$ cat config.mk
export PLATFORM = ihp-sg13g2
export DESIGN_NAME = sram_access_arbiter
export DESIGN_NICKNAME = d
export VERILOG_FILES = /design/src/rtl/sram_arb_pkg.sv /design/src/rtl/sram_access_arbiter.sv
export SDC_FILE = /design/constraint.sdc
export NUM_CORES = 1
export LEC_CHECK = 0
export ABC_AREA = 0
export BUFFER_PORTS_ARGS = -buffer_cell sg13g2_buf_2
export CORE_MARGIN = 30
export CORE_UTILIZATION = 45
export DETAILED_ROUTE_END_ITERATION = 12
export PLACE_DENSITY = 0.75
export SETUP_SLACK_MARGIN = 0.3
export SLEW_MARGIN = 25
export SYNTH_ARGS = -nofsm -noshare
export SYNTH_HDL_FRONTEND = slang
export SYNTH_SLANG_ARGS = --single-unit
$ cat constraint.sdc
create_clock -name i_clk -period 2.15 [get_ports i_clk]
set_input_delay 0 -clock i_clk [delete_from_list [all_inputs] [get_ports i_clk]]
set_output_delay 0 -clock i_clk [all_outputs]
set_load 0.01 [all_outputs]
$ cat src/rtl/sram_arb_pkg.sv
// Shared types and default widths for the SRAM access arbiter.
// Holds the FSM state and requester encodings used by the arbiter.
package sram_arb_pkg;

  localparam int DEF_ADDR_W  = 20;
  localparam int DEF_DATA_W  = 16;
  localparam int DEF_ACC_CYC = 2;
  localparam int ACC_CNT_W   = 4;

  typedef enum logic [1:0] {
    ST_IDLE = 2'd0,
    ST_WR   = 2'd1,
    ST_RD   = 2'd2,
    ST_TURN = 2'd3
  } arb_state_t;

  typedef enum logic {
    REQ_WRITE = 1'b0,
    REQ_READ  = 1'b1
  } requester_t;

  // Terminal value of the per-access beat counter.
  function automatic logic [ACC_CNT_W-1:0] last_beat(input int acc_cyc);
    return ACC_CNT_W'(acc_cyc - 1);
  endfunction

endpackage

$ cat src/rtl/sram_access_arbiter.sv
// Time-shares one external SRAM between a write requester and a read requester,
// with fixed-length access cycles, a turnaround after writes and a write counter.
module sram_access_arbiter
  import sram_arb_pkg::*;
#(
  parameter int ADDR_W  = DEF_ADDR_W,
  parameter int DATA_W  = DEF_DATA_W,
  parameter int ACC_CYC = DEF_ACC_CYC
) (
  input  logic              i_clk,
  input  logic              i_rst,
  input  logic              i_wr_req,
  input  logic [ADDR_W-1:0] i_wr_addr,
  input  logic [DATA_W-1:0] i_wr_data,
  output logic              o_wr_ack,
  input  logic              i_rd_req,
  input  logic [ADDR_W-1:0] i_rd_addr,
  output logic [DATA_W-1:0] o_rd_data,
  output logic              o_rd_valid,
  input  logic              i_clr_cnt,
  output logic [ADDR_W-1:0] o_wr_cnt,
  output logic              o_busy,
  output logic [ADDR_W-1:0] o_sram_addr,
  output logic [DATA_W-1:0] o_sram_dq,
  output logic              o_sram_dq_oe,
  input  logic [DATA_W-1:0] i_sram_dq,
  output logic              o_sram_we_n,
  output logic              o_sram_oe_n,
  output logic              o_sram_ce_n,
  output logic              o_sram_lb_n,
  output logic              o_sram_ub_n
);

  localparam logic [ACC_CNT_W-1:0] C_LAST = last_beat(ACC_CYC);

  arb_state_t             r_state;
  arb_state_t             w_state_next;
  requester_t             r_last;
  logic [ACC_CNT_W-1:0]   r_cnt;
  logic [ADDR_W-1:0]      r_addr;
  logic [DATA_W-1:0]      r_wdata;
  logic [DATA_W-1:0]      r_rd_data;
  logic                   r_rd_valid;
  logic [ADDR_W-1:0]      r_wr_cnt;

  logic w_rd_elig;
  logic w_grant_wr;
  logic w_grant_rd;
  logic w_beat_end;
  logic w_we_n;
  logic w_oe_n;
  logic w_dq_oe;
  logic w_wr_ack;
  logic w_idle;

  // A read that just completed is masked for one IDLE cycle so the requester
  // can drop its request in response to the valid pulse.
  assign w_idle     = (r_state == ST_IDLE);
  assign w_rd_elig  = i_rd_req & ~r_rd_valid;
  assign w_grant_wr = w_idle & i_wr_req & (~w_rd_elig | (r_last == REQ_READ));
  assign w_grant_rd = w_idle & w_rd_elig & ~w_grant_wr;
  assign w_beat_end = (r_cnt == C_LAST);

  always_ff @(posedge i_clk or posedge i_rst) begin
    if (i_rst) begin
      r_state <= ST_IDLE;
    end else begin
      r_state <= w_state_next;
    end
  end

  always_comb begin
    w_state_next = r_state;
    w_we_n       = 1'b1;
    w_oe_n       = 1'b1;
    w_dq_oe      = 1'b0;
    w_wr_ack     = 1'b0;
    case (r_state)
      ST_IDLE: begin
        if (w_grant_wr) begin
          w_state_next = ST_WR;
        end else if (w_grant_rd) begin
          w_state_next = ST_RD;
        end
      end
      ST_WR: begin
        w_we_n  = 1'b0;
        w_dq_oe = 1'b1;
        if (w_beat_end) begin
          w_wr_ack     = 1'b1;
          w_state_next = ST_TURN;
        end
      end
      ST_RD: begin
        w_oe_n = 1'b0;
        if (w_beat_end) begin
          w_state_next = ST_IDLE;
        end
      end
      ST_TURN: begin
        w_state_next = ST_IDLE;
      end
      default: begin
        w_state_next = ST_IDLE;
      end
    endcase
  end

  always_ff @(posedge i_clk or posedge i_rst) begin
    if (i_rst) begin
      r_cnt <= '0;
    end else if ((r_state == ST_WR || r_state == ST_RD) && !w_beat_end) begin
      r_cnt <= r_cnt + ACC_CNT_W'(1);
    end else begin
      r_cnt <= '0;
    end
  end

  // SRAM pins come only from these registers, loaded at grant time.
  always_ff @(posedge i_clk or posedge i_rst) begin
    if (i_rst) begin
      r_addr  <= '0;
      r_wdata <= '0;
      r_last  <= REQ_READ;
    end else if (w_grant_wr) begin
      r_addr  <= i_wr_addr;
      r_wdata <= i_wr_data;
      r_last  <= REQ_WRITE;
    end else if (w_grant_rd) begin
      r_addr  <= i_rd_addr;
      r_last  <= REQ_READ;
    end
  end

  always_ff @(posedge i_clk or posedge i_rst) begin
    if (i_rst) begin
      r_rd_data  <= '0;
      r_rd_valid <= 1'b0;
    end else begin
      r_rd_valid <= (r_state == ST_RD) && w_beat_end;
      if ((r_state == ST_RD) && w_beat_end) begin
        r_rd_data <= i_sram_dq;
      end
    end
  end

  // A clear coinciding with an ack counts that ack, leaving the count at one.
  always_ff @(posedge i_clk or posedge i_rst) begin
    if (i_rst) begin
      r_wr_cnt <= '0;
    end else if (w_wr_ack) begin
      if (i_clr_cnt) begin
        r_wr_cnt <= ADDR_W'(1);
      end else if (!(&r_wr_cnt)) begin
        r_wr_cnt <= r_wr_cnt + ADDR_W'(1);
      end
    end else if (i_clr_cnt) begin
      r_wr_cnt <= '0;
    end
  end

  assign o_wr_ack     = w_wr_ack;
  assign o_rd_data    = r_rd_data;
  assign o_rd_valid   = r_rd_valid;
  assign o_wr_cnt     = r_wr_cnt;
  assign o_busy       = ~w_idle;
  assign o_sram_addr  = r_addr;
  assign o_sram_dq    = r_wdata;
  assign o_sram_dq_oe = w_dq_oe;
  assign o_sram_we_n  = w_we_n;
  assign o_sram_oe_n  = w_oe_n;
  assign o_sram_ce_n  = 1'b0;
  assign o_sram_lb_n  = 1'b0;
  assign o_sram_ub_n  = 1'b0;

endmodule

==> results_dict.tcl, run 1 <==
set metrics [dict create \
    ant_nets 0 \
    grt_antenna_before_repair 0 \
    gp_congestion 0.5873 \
    synthTopCellsByArea "dfrbpq_1 60%, mux2_1 15%, o21ai_1 3.6%, a21oi_1 2.5%, nor3_1 2.3%" \
    max_freq_mhz 610.3 \
    cts-root-buf "buf_4" \
    outcome "finished, violations left" \
    wl_metal2_um 10170 \
    clk_latency_ns 0.33 \
    tightestPinTransition_ns 0.4568 \
    cts_num_sinks 80 \
    r2r_cells 8 \
    rsz0062_at_grt "no" \
    die_x_um 180.9 \
    yosysTopAreaCellShare_pct 59.54 \
    grt_pass1_wl_um 26870 \
    timing.rr.start "o_rd_valid" \
    end_kind "register" \
    path_delay_family "buffers and inverters" \
    synth_cells 319 \
    n_fill_cell 611 \
    synth-seq-cells 80 \
    worstHoldStart "i_wr_req" \
    regToRegSetupSlack_ns 0.51 \
    regArea_sq_mm 0.003919 \
    setup_slack_ns 0.5115 \
    grtUsageTotal_pct 7.396 \
    fin_crit_ns 1.638 \
    cp_slowest_cell "dlygate4sd3_1" \
    cts_tree "built" \
    path_clk_slew_ns 0.03 \
    wl_um 18150 \
    slowest_delay_ns 0.38 \
    post_route_cells_drive_above_1_share_pct 31.42 \
    hold_viol_final 0 \
    port_buffers 154 \
    synth_cell_types 32 \
    grt_max_degree 17 \
    antenna_cells 0 \
    vias 3274 \
    fp.dieArea_sq_mm 0.03274 \
    ios 158 \
    power_density_mw_per_mm2 564.0 \
    synthTopCellsByCount "80 x dfrbpq_1, 53 x mux2_1, 26 x o21ai_1" \
    dp_cells 485 \
    ir_drop_mv 7.065 \
    routed_via_density 5.684 \
    drv_fanout 1 \
    place_ws_ns 0.5774 \
    place_area_sq_mm 0.008058 \
    rows 31 \
    dr.pass1.iters 4 \
    area_delta_synth_final_pct 46.83 \
    overflow 0 \
    dr_wl_metal3_um 7478 \
    die_h_um 180.9 \
    numCtsBuffers 17 \
    multi_input_area_sq_mm 0.002439 \
    p_leak_nw 367.4 \
    h-tree-depth 4 \
    grt_pass1_vias 3514 \
    wl_per_cell_um 31.50 \
    layout.nets 655 \
    drc 0 \
    synth_top_cell_by_area "dfrbpq_1" \
    ys.flop_type "dfrbpq_1" \
    setup_viol 0 \
    post-route-period-util_pct 76.21 \
    final_max_slew_viol_count 0 \
    path_max_fanout 8 \
    critPathBufInv 3 \
    core_sq_mm 0.01412 \
    dp.final_hpwl_um 13390 \
    maxCapViolations 0 \
    critical_path_depth 8 \
    setup.worst_path.class "register to register" \
    hp-class "input port to register" \
    seq_area_frac_synth_pct 59.54 \
    clk_path_buf_depth 2 \
    required_ns 2.34 \
    hold_end "r_state[1]" \
    worst_r2r_endpoint "o_sram_addr[13]" \
    synth_area_sq_mm 0.006583 \
    yosysWarnings 1 \
    path_cells "nor2b_1, a21oi_2, and2_1, buf_1, buf_1, o21ai_1, dlygate4sd3_1, o21ai_1" \
    startpoint_type "register" \
    finalNonFillerCells 576 \
    tapCellCount 0 \
    violations "fanout limit" \
    synth_most_common_cell "dfrbpq_1" \
    first_iter_violations 143 \
    crit_arrival_ns 1.83 \
    syn_area_per_cell_sq_um 20.64 \
    dr_wl_metal4_um 490 \
    initial_core_util_pct 46.63 \
    relSlewSlack_pct 81.78 \
    finalClockSkew_ns 0.004413 \
    final_cell_area_sq_mm 0.009665 \
    min_path_cells 3 \
    fin_setup_tns_ns 0 \
]
-- final cells by class --
cell class	instances	share of cell area [%]
tie	3	0.2253
timing repair buffer	256	29.10
multi-input combinational	205	25.23
inverter	15	0.8448
sequential	80	40.55
clock buffer	17	4.055
-- worst register-to-register path, stage by stage (launching register included) --
cell	delay, ns
dfrbpq_1	0.18
nor2b_1	0.06
a21oi_2	0.14
and2_1	0.23
buf_1	0.20
buf_1	0.16
o21ai_1	0.07
dlygate4sd3_1	0.38
o21ai_1	0.09
-- through the flow --
step / utilization [%] / hold WS (ns) / total power [mW]
2_1_floorplan: - / 0.1292 / 3.694
3_3_place_gp: 57.07 / 0.1401 / 4.333
3_5_place_dp: 57.07 / 0.1472 / 4.366
4_1_cts: 68.41 / 0.08263 / 5.449
5_1_grt: 68.46 / 0.1118 / 5.703
6_report: 68.46 / 0.1034 / 5.451
-- cells by family after synthesis --
group | after synthesis | share of synthesized area (%)
and+or+nand+nor | 101 | 14.80
DFF | 80 | 59.54
muxes | 53 | 14.61
AOI/OAI and AO/OA | 48 | 6.891
buffers and inverters | 33 | 3.390
xor gates and xnor gates | 3 | 0.6615
other | 1 | 0.1103
-- where the power goes --
| group | internal [mW] | switching [mW] |
|---|---|---|
| Combinational | 0.866 | 0.695 |
| Sequential | 2.76 | 0.203 |
| Clock | 0.560 | 0.366 |
-- how the worst max path moves through the flow --
stage	from	endpoint	slack, ns
3_5_place_dp	o_wr_cnt[1]	o_wr_cnt[2]	0.58
6_report	o_rd_valid	o_sram_addr[13]	0.51
5_1_grt	o_wr_cnt[1]	o_wr_cnt[6]	0.37
4_1_cts	o_rd_valid	o_sram_addr[12]	0.42
2_1_floorplan	i_rst	o_rd_data[0]	0.55
3_3_place_gp	o_wr_cnt[1]	o_wr_cnt[2]	0.67
-- flip-flops by register name (all words and copies together), names as in the netlist --
signal,count
o_rd_data,16
r_cnt,4
o_sram_dq,16
o_sram_addr,20
r_last,1
r_state,2
o_wr_cnt,20
o_rd_valid,1
-- timing repair --
action                                  4_1_cts  5_1_grt
resized for setup                             0        2
setup buffers                                 0        0
hold buffers                                 74        0
hold endpoints to repair                     63        0
endpoints found under the setup margin        0        8
-- placed cells by master (no fill, tap or decap), types with 2 or more instances in the layout --
cell           instances
a221oi_1               2
nand3_1                6
xor2_1                 2
nand2b_1              14
nor4_2                 3
dfrbpq_1              80
and3_1                 3
nand4_1                5
mux2_1                53
or4_1                  2
nor3_1                17
nor2_1                12
nand2_1               18
buf_2                156
or2_1                  2
buf_8                 16
a21oi_1               17
and4_1                 3
dlygate4sd3_1         74
a21o_1                 2
tielo                  3
o21ai_1               26
buf_1                 26
nor2b_1                6
inv_1                 15
nand3b_1               2
and2_1                 2
-- routing by layer --
metal / part of all wire [%] / global-route usage [%]
Metal2: 56 / 19.04
Metal3: 41 / 11.01
Metal4: 2.7 / 0.4792
Metal5: 0.050 / 0
Power figures use the tool's default switching activity.
==> run 2: changes to the inputs <==
==> constraint.sdc (replaced) <==
create_clock -name i_clk -period 1.7 [get_ports i_clk]
set_input_delay 0 -clock i_clk [delete_from_list [all_inputs] [get_ports i_clk]]
set_output_delay 0 -clock i_clk [all_outputs]
set_load 0.01 [all_outputs]
==> run 2 against run 1 <==
- the run still ends with fanout limit unresolved
- clock skew shrank 0.00072 ns
- flip-flop and latch count unchanged
- fmax rose by 22%
- final area increased by 1.3%
- wire length up 1.9%
- combinational power grew 21%
- largest cell class unchanged
==> results_dict.tcl, run 2 (synthesized netlist as in run 1, its figures left out) <==
set metrics [dict create \
    outcome "finished, violations left" \
    violations "fanout limit" \
    h-tree-depth 4 \
    seqPwrFrac_pct 55.1 \
    cts_tree "built" \
    final_common_cell "buf_2" \
    initial_core_util_pct 46.63 \
    layout.nets 668 \
    clk_latency_ns 0.33 \
    antenna_cells 0 \
    layout.core_utilization_pct 69.32 \
    tapCellCount 0 \
    slowest_delay_ns 0.24 \
    cp_slowest_cell "dfrbpq_1" \
    cts_num_sinks 80 \
    post-route-period-util_pct 79.11 \
    grt_max_degree 17 \
    vias 3333 \
    worstHoldStart "i_wr_req" \
    fin_crit_ns 1.345 \
    n_fill_cell 603 \
    startpoint_type "register" \
    routed_via_density 5.659 \
    path_delay_family "simple AND/OR/NAND/NOR gates" \
    core_sq_mm 0.01412 \
    dp.final_hpwl_um 13550 \
    crit_arrival_ns 1.56 \
    end_kind "register" \
    regToRegSetupSlack_ns 0.36 \
    port_buffers 154 \
    p_leak_nw 362.0 \
    grt_pass1_vias 3513 \
    tightestPinTransition_ns 0.3822 \
    power_mw 6.781 \
    post_route_cells_drive_above_1_share_pct 32.26 \
    relSlewSlack_pct 84.76 \
    grtUsageTotal_pct 7.426 \
    hold_end "o_sram_addr[13]" \
    clockPowerShare_pct 17.2 \
    worst_hold_slack_ns 0.08328 \
    rsz0062_at_grt "yes" \
    setup.worst_path.class "register to register" \
    gp_congestion 0.5989 \
    cts-root-buf "buf_4" \
    power_switching_mw 1.561 \
    r2r_cells 6 \
    first_iter_violations 136 \
    die_x_um 180.9 \
    area_delta_synth_final_pct 48.68 \
    die_h_um 180.9 \
    setup_viol 0 \
    path_max_fanout 6 \
    max_freq_mhz 743.6 \
    final_max_slew_viol_count 0 \
    grt_pass1_wl_um 26960 \
    hold_viol_final 0 \
    wl_per_cell_um 31.39 \
    drv_fanout 1 \
    final_cell_area_sq_mm 0.009787 \
    place_area_sq_mm 0.008098 \
    critPathBufInv 1 \
    mostFrequentLayoutCells "162 x buf_2, 80 x dfrbpq_1, 74 x dlygate4sd3_1, 53 x mux2_1, 33 x buf_1" \
    swShare_pct 23.01 \
    overflow 0 \
    setup_slack_ns 0.3552 \
    required_ns 1.91 \
    fp.dieArea_sq_mm 0.03274 \
    worst_r2r_endpoint "o_wr_cnt[18]" \
    drc 0 \
    path_clk_slew_ns 0.03 \
    ios 158 \
    place_ws_ns 0.3024 \
    dr.pass1.iters 4 \
    finalClockSkew_ns 0.003694 \
    finalNonFillerCells 589 \
    numCtsBuffers 17 \
    timing.rr.start "o_wr_cnt[7]" \
    ant_nets 0 \
    wl_um 18490 \
    dp_cells 489 \
    min_path_cells 6 \
    ir_drop_mv 10.91 \
    clk_path_buf_depth 2 \
    power_density_mw_per_mm2 692.9 \
    grt_antenna_before_repair 0 \
    path_cells "and3_2, nand3_1, nor4_2, buf_2, and3_1, mux2_1" \
    hp-class "input port to register" \
    comb_power_share_pct 27.7 \
    p_int_mw 5.220 \
    rows 31 \
    maxCapViolations 0 \
    fin_setup_tns_ns 0 \
]
==> run 2: cell count changes in the layout (fill, tap and decap cells not counted) <==
cell,delta
nor3_1,-1
buf_2,+6
a21oi_1,+1
nor4_1,-1
buf_1,+7
inv_1,-1
nor3_2,+1
and2_2,+1
and2_1,-1
a21oi_2,-1
inv_2,+1
nor4_2,+1
==> run 2: worst max path at each step <==
| stage | startpoint | end | slack, ns | cells past startpoint |
|---|---|---|---|---|
| after floorplan | o_wr_cnt[7] | o_wr_cnt[18] | 0.46 | 5 |
| after global placement | o_wr_cnt[1] | o_wr_cnt[10] | 0.40 | 6 |
| after detailed placement | o_wr_cnt[1] | o_wr_cnt[10] | 0.30 | 6 |
| after CTS | o_wr_cnt[7] | o_wr_cnt[18] | 0.32 | 5 |
| after global routing | o_wr_cnt[1] | o_wr_cnt[10] | 0.28 | 6 |
| final | o_wr_cnt[7] | o_wr_cnt[18] | 0.36 | 6 |
==> run 2: worst min-delay path, delay by kind of cell <==
| kind | cells | cell delay (ns) |
|---|---|---|
| buffers and inverters | 2 | 0.09 |
| and+or+nand+nor | 1 | 0.05 |
| AOI/OAI and AO/OA | 3 | 0.20 |
==> run 2: per-layer routing <==
layer | wire length [um] | global-route usage [%] | part of all wire, % | vias up
Metal5 | 0 | 0 | 0 | -
Metal4 | 580 | 0.3328 | 3.1 | 0
Metal3 | 7637 | 11.03 | 41 | 70
Metal2 | 10270 | 19.29 | 56 | 1549
Metal1 | - | - | - | 1714
==> run 2: layout make-up <==
cell class	count	area, sq um	area share [%]
clock buffers	17	391.9	4.004
inverters	15	83.46	0.8528
multi-input cells	205	2453	25.06
flip-flops and latches	80	3919	40.04
tie cells	3	21.77	0.2225
repair buffers	269	2918	29.81
==> run 2: repair_timing <==
action / CTS / global route
gates resized for setup: 1 / 2
endpoints found under the hold margin: 61 / 0
hold buffers: 74 / 0
setup endpoints to repair: 1 / 26
setup buffers: 0 / 9
cloned: 0 / 0
pin swaps: 0 / 2
==> run 2: power by group through the flow <==
stage | registers [mW] | logic (mW) | clock network (mW)
after CTS | 3.74 | 1.88 | 1.20
final | 3.74 | 1.88 | 1.17
after global routing | 3.80 | 2.04 | 1.26
after global placement | 3.75 | 1.74 | 0
after detailed placement | 3.76 | 1.77 | 0
after floorplan | 3.84 | 0.831 | 0
==> run 3: changes to the inputs <==
--- a/config.mk
+++ b/config.mk
@@ -10,7 +10,7 @@
 export CORE_MARGIN = 30
 export CORE_UTILIZATION = 45
 export DETAILED_ROUTE_END_ITERATION = 12
-export PLACE_DENSITY = 0.75
+export PLACE_DENSITY = 0.78
 export SETUP_SLACK_MARGIN = 0.3
 export SLEW_MARGIN = 25
 export SYNTH_ARGS = -nofsm -noshare
==> constraint.sdc (replaced) <==
create_clock -name i_clk -period 1.1 [get_ports i_clk]
set_input_delay 0 -clock i_clk [delete_from_list [all_inputs] [get_ports i_clk]]
set_output_delay 0 -clock i_clk [all_outputs]
set_load 0.01 [all_outputs]
==> run 3 against run 2 <==
- the run ends with fanout limit, setup timing unresolved
- final area up 17%
- first-iteration DRC count up 23%
- wire length up 21%
- non-clock buffer count up 89
- sequential power up 56%
- core utilization up 12 points
- register-to-register slack worse by 0.54 ns
- critical path depth unchanged
- worst hold slack better by 0.080 ns
- clock-buffer cell count up 14
- clock skew up 0.0013 ns
- critical path type unchanged
==> results_dict.tcl, run 3 (synthesized netlist as in run 1, its figures left out) <==
set metrics [dict create \
    initial_core_util_pct 46.63 \
    final_common_cell "buf_2" \
    post_route_cells_drive_above_1_share_pct 43.50 \
    overflow 0 \
    dr.pass1.iters 4 \
    core_sq_mm 0.01412 \
    power_density_mw_per_mm2 1069 \
    startpoint_type "register" \
    maxCapViolations 0 \
    fp.dieArea_sq_mm 0.03274 \
    grt_pass1_vias 3915 \
    fin_crit_ns 1.283 \
    wl_um 22300 \
    setup_slack_ns -0.1825 \
    grt_pass1_wl_um 31080 \
    rsz0062_at_grt "yes" \
    area_delta_synth_final_pct 74.59 \
    regToRegSetupSlack_ns -0.18 \
    tapCellCount 0 \
    layout.nets 757 \
    slowest_delay_ns 0.25 \
    violations "fanout limit, setup timing" \
    multi_input_area_sq_mm 0.002611 \
    setup_viol 12 \
    cts_tree "built" \
    vias 3845 \
    worst_hold_slack_ns 0.1630 \
    hold_viol_final 0 \
    critPathBufInv 1 \
    end_kind "register" \
    grt_max_degree 17 \
    die_x_um 180.9 \
    path_max_fanout 4 \
    antenna_cells 0 \
    p_leak_nw 296.3 \
    grtUsageTotal_pct 8.615 \
    wl_per_cell_um 32.23 \
    path_cells "or2_1, or3_1, buf_2, nor4_1, nand3b_1, a21oi_1" \
    required_ns 1.30 \
    drv_fanout 1 \
    cp_slowest_cell "nor4_1" \
    die_h_um 180.9 \
    n_fill_cell 486 \
    port_buffers 154 \
    path_clk_slew_ns 0.04 \
    mostFrequentLayoutCells "185 x buf_2, 79 x buf_1, 74 x dlygate4sd3_1, 64 x dfrbpq_1, 53 x mux2_1" \
    first_iter_violations 167 \
    regArea_sq_mm 0.003948 \
    crit_arrival_ns 1.48 \
    rows 31 \
    cts-root-buf "buf_4" \
    dp.final_hpwl_um 14130 \
    relSlewSlack_pct 87.97 \
    outcome "finished, violations left" \
    routed_via_density 5.556 \
    final_max_slew_viol_count 0 \
    ir_drop_mv 19.18 \
    finalClockSkew_ns 0.004963 \
    finalNonFillerCells 692 \
    dp_cells 531 \
    max_freq_mhz 779.7 \
    clk_path_buf_depth 2 \
    numCtsBuffers 17 \
    setup.worst_path.class "register to register" \
    h-tree-depth 4 \
    grt_antenna_before_repair 0 \
    hp-class "input port to register" \
    clk_latency_ns 0.33 \
    cts_num_sinks 80 \
    power_mw 12.28 \
    ant_nets 0 \
    tightestPinTransition_ns 0.3016 \
    drc 0 \
    path_delay_family "simple AND/OR/NAND/NOR gates" \
    ios 158 \
    post-route-period-util_pct 116.6 \
    gp_congestion 0.5921 \
]
run 3: power by group:
part	internal (mW)	total, mW	switching [mW]
logic	2.64	4.42	1.78
clock network	1.24	2.04	0.807
registers	5.41	5.82	0.403
total	9.29	12.3	2.99
run 3: through the flow:
step / util (%) / worst slack, ns / instance area (sq um) / setup TNS, ns
4_1_cts: 78.58 / -0.01509 / 11090 / -0.05942
6_report: 81.40 / -0.1825 / 11490 / -0.3554
2_1_floorplan: - / -0.07367 / 6713 / -0.1317
5_1_grt: 81.40 / -0.2012 / 11490 / -1.625
3_3_place_gp: 60.76 / 0.009408 / 8578 / 0
3_5_place_dp: 60.76 / -0.06823 / 8578 / -0.2643
run 3: layout make-up:
| type | count | share of cell area, % |
|---|---|---|
| repair buffers | 358 | 37.54 |
| flip-flops and latches | 80 | 34.35 |
| multi-input cells | 205 | 22.72 |
| clock buffers | 31 | 4.294 |
| inverters | 15 | 0.8999 |
| tie cells | 3 | 0.1895 |
run 3: what timing repair did:
item | CTS | global route
resized for setup | 74 | 43
pin swaps | 28 | 30
hold buffers | 74 | 0
setup endpoints to repair | 83 | 90
endpoints found under the hold margin | 65 | 0
setup buffers | 32 | 24
run 3: path summary, 6_finish.rpt:
path | from | end | cells past startpoint
worst max register to register | r_cnt[3] | o_wr_cnt[15] | 6
min in group asynchronous | i_rst | o_rd_data[15] | 3
worst min-delay path | i_wr_req | o_sram_addr[4] | 6
worst max-delay path | r_cnt[3] | o_wr_cnt[15] | 6
worst min register to register | o_sram_addr[4] | o_sram_addr[4] | 2
max in group asynchronous | i_rst | o_wr_cnt[9] | 5
run 3: worst min-delay path: cells and delay by family:
family	cells	cell delay [ns]
AOI/OAI and AO/OA	2	0.15
and+or+nand+nor	1	0.05
buffers and inverters	3	0.26
run 3: per-layer routing:
metal / GRT usage [%] / routed length [um] / vias up
Metal1: - / - / 1908
Metal3: 11.93 / 8432 / 129
Metal4: 0.8919 / 1285 / 0
Metal2: 22.99 / 12580 / 1808
Metal5: 0 / 0 / -
